**src/rtl/seq_pkg.sv**
```systemverilog
// Shared types and helpers for the 7-state display sequencer.
package seq_pkg;

  localparam int NUM_STATES = 7;

  typedef enum logic [2:0] {S0, S1, S2, S3, S4, S5, S6} state_idx_t;

  // Wrap-around step in either direction; dir = 1 walks S6 -> S0.
  function automatic state_idx_t next_idx(input state_idx_t idx, input logic dir);
    state_idx_t n;
    if (!dir) n = (idx == S6) ? S0 : state_idx_t'(idx + 3'd1);
    else      n = (idx == S0) ? S6 : state_idx_t'(idx - 3'd1);
    return n;
  endfunction

  function automatic logic [NUM_STATES-1:0] to_onehot(input state_idx_t idx);
    return NUM_STATES'(1) << idx;
  endfunction

  function automatic logic is_onehot(input logic [NUM_STATES-1:0] v);
    return (v != '0) && ((v & (v - NUM_STATES'(1))) == '0);
  endfunction

endpackage

```
**src/rtl/btn_edge.sv**
```systemverilog
// Two-flop synchronizer plus falling-edge detector for an active-low key.
module btn_edge (
  input  logic clk,
  input  logic reset,
  input  logic btn_n,
  output logic pulse
);

  logic sync0;
  logic sync1;
  logic prev;

  // All stages reset to the released level so a key held through reset
  // produces no edge on release.
  always_ff @(posedge clk or posedge reset) begin
    if (reset) begin
      sync0 <= 1'b1;
      sync1 <= 1'b1;
      prev  <= 1'b1;
    end else begin
      sync0 <= btn_n;
      sync1 <= sync0;
      prev  <= sync1;
    end
  end

  assign pulse = prev & ~sync1;

endmodule

```
**src/rtl/state_sequencer.sv**
```systemverilog
// One-hot state sequencer: timed auto-advance or manual key stepping, either direction.
module state_sequencer
  import seq_pkg::*;
#(
  parameter int TICK_DIV = 50_000_000,
  parameter int CNT_W    = $clog2(TICK_DIV)
) (
  input  logic                  clk,
  input  logic                  reset,
  input  logic                  run,
  input  logic                  dir,
  input  logic                  step_n,
  output logic [NUM_STATES-1:0] state_out,
  output logic [2:0]            state_idx,
  output logic                  tick,
  output logic                  wrap
);

  localparam logic [CNT_W-1:0] TERM = CNT_W'(TICK_DIV - 1);

  logic             step_pulse;
  logic [CNT_W-1:0] cnt;
  logic             terminal;
  logic             adv;

  state_idx_t            idx_q;
  state_idx_t            idx_d;
  logic [NUM_STATES-1:0] oh_d;
  logic                  tick_d;
  logic                  wrap_d;

  btn_edge u_step (
    .clk   (clk),
    .reset (reset),
    .btn_n (step_n),
    .pulse (step_pulse)
  );

  // Prescaler: cleared and held while paused, so a partial count is discarded.
  always_ff @(posedge clk or posedge reset) begin
    if (reset)          cnt <= '0;
    else if (!run)      cnt <= '0;
    else if (terminal)  cnt <= '0;
    else                cnt <= cnt + CNT_W'(1);
  end

  assign terminal = (cnt == TERM);
  assign adv      = (run & terminal) | step_pulse;

  always_comb begin
    idx_d  = idx_q;
    oh_d   = state_out;
    tick_d = 1'b0;
    wrap_d = 1'b0;
    if (!is_onehot(state_out)) begin
      idx_d = S0;
      oh_d  = to_onehot(S0);
    end else if (adv) begin
      idx_d  = next_idx(idx_q, dir);
      oh_d   = to_onehot(idx_d);
      tick_d = 1'b1;
      wrap_d = dir ? (idx_q == S0) : (idx_q == S6);
    end
  end

  always_ff @(posedge clk or posedge reset) begin
    if (reset) begin
      idx_q     <= S0;
      state_out <= to_onehot(S0);
      tick      <= 1'b0;
      wrap      <= 1'b0;
    end else begin
      idx_q     <= idx_d;
      state_out <= oh_d;
      tick      <= tick_d;
      wrap      <= wrap_d;
    end
  end

  assign state_idx = idx_q;

endmodule

```
**config.mk**
```make
export PLATFORM = ihp-sg13g2
export DESIGN_NAME = state_sequencer
export DESIGN_NICKNAME = d
export VERILOG_FILES = /design/src/rtl/seq_pkg.sv /design/src/rtl/btn_edge.sv /design/src/rtl/state_sequencer.sv
export SDC_FILE = /design/constraint.sdc
export NUM_CORES = 1
export LEC_CHECK = 0
export BUFFER_PORTS_ARGS = -buffer_cell sg13g2_buf_4
export CORE_MARGIN = 30
export CORE_UTILIZATION = 45
export CTS_CLUSTER_SIZE = 4
export DETAILED_ROUTE_END_ITERATION = 8
export PLACE_DENSITY = 0.64
export SYNTH_ARGS = -nofsm -noshare
export SYNTH_HDL_FRONTEND = slang
export SYNTH_SLANG_ARGS = --single-unit
```
**constraint.sdc**
```tcl
create_clock -name clk -period 2.55 [get_ports clk]
set_input_delay 0.3825 -clock clk [delete_from_list [all_inputs] [get_ports clk]]
set_output_delay 0.3825 -clock clk [all_outputs]
set_load 0.02 [all_outputs]
```
==> results of run 1 <==
-- power breakdown --
| group | internal, mW | switching (mW) |
|---|---|---|
| Combinational | 0.139 | 0.178 |
| Sequential | 0.941 | 0.0355 |
| Clock | 0.138 | 0.152 |
-- cell families after synthesis --
group	share of synthesized area [%]
AOI/OAI and AO/OA	8.61
xor gates and xnor gates	8.83
buffers and inverters	4.42
DFF	48.9
muxes	0.442
and+or+nand+nor	28.8
-- final timing paths --
path / start / endpoint / slack [ns] / depth (start not counted)
worst min register to register: u_step.sync0 / u_step.sync1 / 0.20 / 0
min in group asynchronous: reset / state_idx[2] / 0.46 / 2
worst max register to register: cnt[0] / state_out[6] / 1.00 / 5
worst min-delay path: u_step.sync0 / u_step.sync1 / 0.20 / 0
max in group asynchronous: reset / cnt[22] / 1.50 / 5
worst max-delay path: cnt[0] / state_out[6] / 1.00 / 5
-- worst max-delay path: stages (launching register included) --
cell,delay [ns]
dfrbpq_1,0.24
nand4_1,0.25
nor4_2,0.23
nand4_1,0.40
a221oi_1,0.25
nor3_1,0.06
-- area by class of cell --
type                    instances  area [um2]
inverters                      14        76.2
repair buffers                 35         374
multi-input cells             187        1920
clock buffers                   9         131
fillers                       526        4430
flip-flops and latches         41        2010
clock inverters                 7        38.1
-- metal layers --
metal	global-route usage [%]	vias to the layer above	share of wire, %
Metal1	-	980	-
Metal2	9.88	790	55
Metal3	5.94	13	43
Metal4	0	0	1.4
Metal5	0	-	0
-- layout by cell type, fill, tap and decap left out, drive strengths merged, types with 2 or more instances in the layout --
cell    instances
nor3           13
nand3          17
buf            44
o21ai          14
dfrbpq         41
and4            2
nand2           9
nor4            9
a21oi          16
or2             4
nor2b           8
nand3b          2
or3             6
a221oi          4
nand2b          7
nor2           22
xor2            7
inv            21
and2           15
nand4           7
and3            4
xnor2          18
-- cells in the mapped netlist (all sizes together) --
cell / instances / area share [%]
o21ai: 14 / 3.1
and2: 15 / 3.3
nand3: 17 / 3.8
nor4: 9 / 2.9
xor2: 7 / 2.5
nand2: 9 / 1.6
a22oi: 1 / 0.26
nor2: 22 / 3.9
nand2b: 7 / 1.5
and4: 2 / 0.75
nor2b: 8 / 1.8
a221oi: 4 / 1.4
or2: 4 / 0.88
xnor2: 18 / 6.4
a21oi: 16 / 3.5
nand4: 7 / 1.9
a21o: 1 / 0.31
buf: 12 / 2.6
and3: 4 / 1.2
or3: 6 / 1.9
dfrbpq: 41 / 49
mux2: 1 / 0.44
nor3: 13 / 2.9
nand3b: 2 / 0.62
inv: 14 / 1.9
-- stage by stage --
stage / hold WS (ns) / utilization [%] / setup WS, ns / cells / area [um2]
final: 0.198 / 50.6 / 1.00 / 293 / 4550
after detailed placement: 0.188 / 48.7 / 1.01 / 277 / 4380
after global placement: 0.185 / 48.7 / 1.09 / 277 / 4380
after floorplan: 0.184 / - / 1.25 / 254 / 4110
after CTS: 0.200 / 50.6 / 0.992 / 293 / 4550
after global routing: 0.207 / 50.6 / 0.845 / 293 / 4550
-- state kept, by name, summed over array words and instances, names as in the netlist --
register / count
u_step.sync1: 1
u_step.sync0: 1
state_idx: 3
u_step.prev: 1
tick: 1
cnt: 26
state_out: 7
wrap: 1
==> out/metrics.yaml, run 1 <==
outcome:
  status: "complete, no violations"
layout:
  drive_above_1_share_pct: 10.2
  area_growth_pct: 10.6
  nets: 293
  n_antenna_cell: 0
route:
  wire_per_inst_um: 21.8
  drt-initial-drc-count: 147
  routed-wl-metal4_um: 89
  drt_first_pass_iters: 4
  viasPerCell: 6.09
  wl_metal3_um: 2750
  vias: 1783
  route.detailed.drc: 0
  wirelength_um: 6370
  wl_metal2_um: 3530
  ant_nets: 0
clocking:
  cts_tree: "built"
  clock-sinks: 41
  postCtsSetupBuffers: 0
  insertion_delay_ns: 0.23
  root_buffer: "buf_4"
  cts_buffers: 9
  clockBufferDepth: 2
  path_clk_slew_ns: 0.04
  ctsResizeCount: 0
  h-tree-depth: 3
  cts_hold_buf: 0
timing:
  setup-violations-final: 0
  period_needed_ns: 1.55
  relSlewSlack_pct: 84.1
  fin_skew_ns: 0.00578
  grt_setup_unrepaired: "false"
  worst_slew_pin_slew_ns: 0.398
  fmax_mhz: 646
  slew_violations: 0
  finalSetupTns_ns: 0
  fanout_violations: 0
  fin_crit_sh_pct: 60.7
  hold_viol: 0
floorplanning:
  pin_count: 17
  die_y_um: 156
  nWellTaps: 0
  fp.coreArea_mm2: 0.00898
  rows: 25
  die_w_um: 156
  start_util_pct: 45.8
  die-area_mm2: 0.0242
synth:
  synthCells: 254
  synth_area_mm2: 0.00411
  syn-num-nets: 259
  synth.distinct_cells: 29
  synth-seq-cells: 41
  ys_seq_area_share_pct: 48.9
  ys_warn_count: 1
  synth.avg_cell_area_um2: 16.2
global_routing:
  grt_start_max_net_pins: 9
  first_global_vias: 1820
  grt_pass1_wl_um: 10500
  grt_use_total_pct: 3.84
  grt-ovfl-total: 0
  antenna_found_initial: 0
pwr:
  p_per_area_mw_per_mm2: 348
  p_total_mw: 1.58
  total_leakage_power_nw: 295
  peakVddDrop_uv: 3510
setup_path:
  worstSetupStartpointType: "flop"
  crit_arrival_ns: 1.66
  crit_path_max_fanout: 8
  cp-end-kind: "flop"
  crit_required_ns: 2.66
  critPathKind: "reg -> reg"
place:
  gp_congestion: 0.466
  port_buffers: 16
  hpwlAfterDp_um: 4840
run:
  drv_cap: 0
worst_hold_path:
  worstHoldPathType: "reg -> reg"
Power figures use the tool's default switching activity.
==> inputs of run 2 (changes only) <==
==> constraint.sdc (replaced) <==
create_clock -name clk -period 1.6 [get_ports clk]
set_input_delay 0.24 -clock clk [delete_from_list [all_inputs] [get_ports clk]]
set_output_delay 0.24 -clock clk [all_outputs]
set_load 0.02 [all_outputs]
==> run 2 against run 1 <==
Critical path depth up 1. Power up 60%. Final area rose by 0.48%. Clock power is 59% higher. Final cell count is 1.0% higher. Flip-flop and latch count unchanged. Fmax up 7.4%. Sequential power rose by 60%. Utilization up 0.24 points. Hold slack lost 0.075 ns. Count of clock-buffer cells in the layout unchanged. Global-route usage about the same. Critical path type unchanged. Critical endpoint is now wrap. Largest cell class unchanged. Largest power group unchanged.
==> out/metrics.yaml, run 2 (same netlist as run 1, synthesis figures left out) <==
setup_path:
  crit_required_ns: 1.70
  critPathMaxStageDelay_ns: 0.27
  crit_path_max_fanout: 8
  ff2ff_setup_slack_ns: 0.16
  crit_slowest_cell: "and4_2"
  crit_path_cell_trace: "nand3_1 -> nor4_2 -> and4_2 -> buf_1 -> nor2_1 -> nor3_1"
  cp-end-kind: "flop"
  worstSetupStartpointType: "flop"
  crit_arrival_ns: 1.54
  critPathKind: "reg -> reg"
floorplanning:
  rows: 25
  fp.coreArea_mm2: 0.00898
  nWellTaps: 0
  die-area_mm2: 0.0242
  pin_count: 17
  start_util_pct: 45.8
  die_y_um: 156
  die_w_um: 156
layout:
  n_antenna_cell: 0
  area_growth_pct: 11.2
  design_area_mm2: 0.00457
  drive_above_1_share_pct: 10.1
  post-route-util_pct: 50.9
  nets: 296
  final_common_cell: "dfrbpq_1"
  regMostFlops: "cnt"
  mostFrequentLayoutCells: "dfrbpq_1, buf_4, nor2_1"
  largest_reg_flops: 26
pwr:
  p_per_area_mw_per_mm2: 553
  peakVddDrop_uv: 4820
  p_total_mw: 2.53
  total_leakage_power_nw: 293
global_routing:
  grt_start_max_net_pins: 9
  first_global_vias: 1849
  antenna_found_initial: 0
  grt_use_total_pct: 3.88
  grt-ovfl-total: 0
  grt_pass1_wl_um: 10600
timing:
  holdWs_ns: 0.123
  slew_violations: 0
  relSlewSlack_pct: 87.8
  worst_slew_pin_slew_ns: 0.305
  fin_crit_sh_pct: 90.0
  grt_setup_unrepaired: "false"
  setup-violations-final: 0
  hold_viol: 0
  finalSetupTns_ns: 0
  fin_skew_ns: 0.00593
  fmax_mhz: 694
  period_needed_ns: 1.44
  fanout_violations: 0
place:
  hpwlAfterDp_um: 5010
  dpl_cell_area_mm2: 0.00440
  gp_congestion: 0.469
  port_buffers: 16
clocking:
  clock-sinks: 41
  path_clk_slew_ns: 0.04
  root_buffer: "buf_4"
  insertion_delay_ns: 0.23
  clockBufferDepth: 2
  cts_buffers: 9
  h-tree-depth: 3
  cts_hold_buf: 0
  postCtsSetupBuffers: 0
  ctsResizeCount: 0
  cts_tree: "built"
route:
  wirelength_um: 6560
  wl_metal3_um: 2920
  ant_nets: 0
  drt-initial-drc-count: 87
  wl_metal2_um: 3540
  wire_per_inst_um: 22.1
  routed-wl-metal4_um: 100
  route.detailed.drc: 0
  vias: 1821
  viasPerCell: 6.15
  drt_first_pass_iters: 4
outcome:
  status: "complete, no violations"
worst_hold_path:
  worstHoldPathType: "in -> reg"
run:
  drv_cap: 0
-- run 2: cell types whose count changed in the layout (fill, tap and decap cells not counted), sizes merged --
cell,delta
buf,+3
-- run 2: layout make-up --
type / instances / area (um2)
Fill cell: 533 / 4410
Sequential cell: 41 / 2010
Multi-Input combinational cell: 187 / 1920
Timing Repair Buffer: 38 / 396
Clock buffer: 9 / 131
Inverter: 14 / 76.2
Clock inverter: 7 / 38.1
-- run 2: metrics by stage --
stage / cells / setup WS [ns]
after floorplan: 254 / 0.406
after global placement: 280 / 0.190
after detailed placement: 280 / 0.177
after CTS: 296 / 0.164
after global routing: 296 / 0.0258
final: 296 / 0.159
-- run 2: where the power goes --
| group | switching, mW | total [mW] | internal [mW] |
|---|---|---|---|
| logic | 0.283 | 0.506 | 0.224 |
| clock network | 0.241 | 0.461 | 0.219 |
| registers | 0.0585 | 1.56 | 1.50 |
| total | 0.582 | 2.53 | 1.94 |
-- run 2: path summary, 6_finish.rpt --
path,startpoint,endpoint,cells after the start
hold / removal,step_n,u_step.sync0,2
min in group asynchronous,reset,cnt[3],2
setup reg to reg,cnt[13],wrap,6
hold reg to reg,u_step.sync0,u_step.sync1,0
max in group asynchronous,reset,state_out[3],4
setup / recovery,cnt[13],wrap,6
-- run 2: worst max-delay path, delay by kind of cell, from the launching register on --
family | cells | cell delay [ns]
flip-flops | 1 | 0.23
buffers and inverters | 1 | 0.18
AND/OR/NAND/NOR | 5 | 0.90
-- run 2: layer usage --
| metal | vias up | global-route usage, % | part of all wire [%] |
|---|---|---|---|
| Metal1 | 990 | - | - |
| Metal4 | 0 | 0 | 1.5 |
| Metal2 | 802 | 9.69 | 54 |
| Metal3 | 29 | 6.22 | 44 |
| Metal5 | - | 0 | 0 |
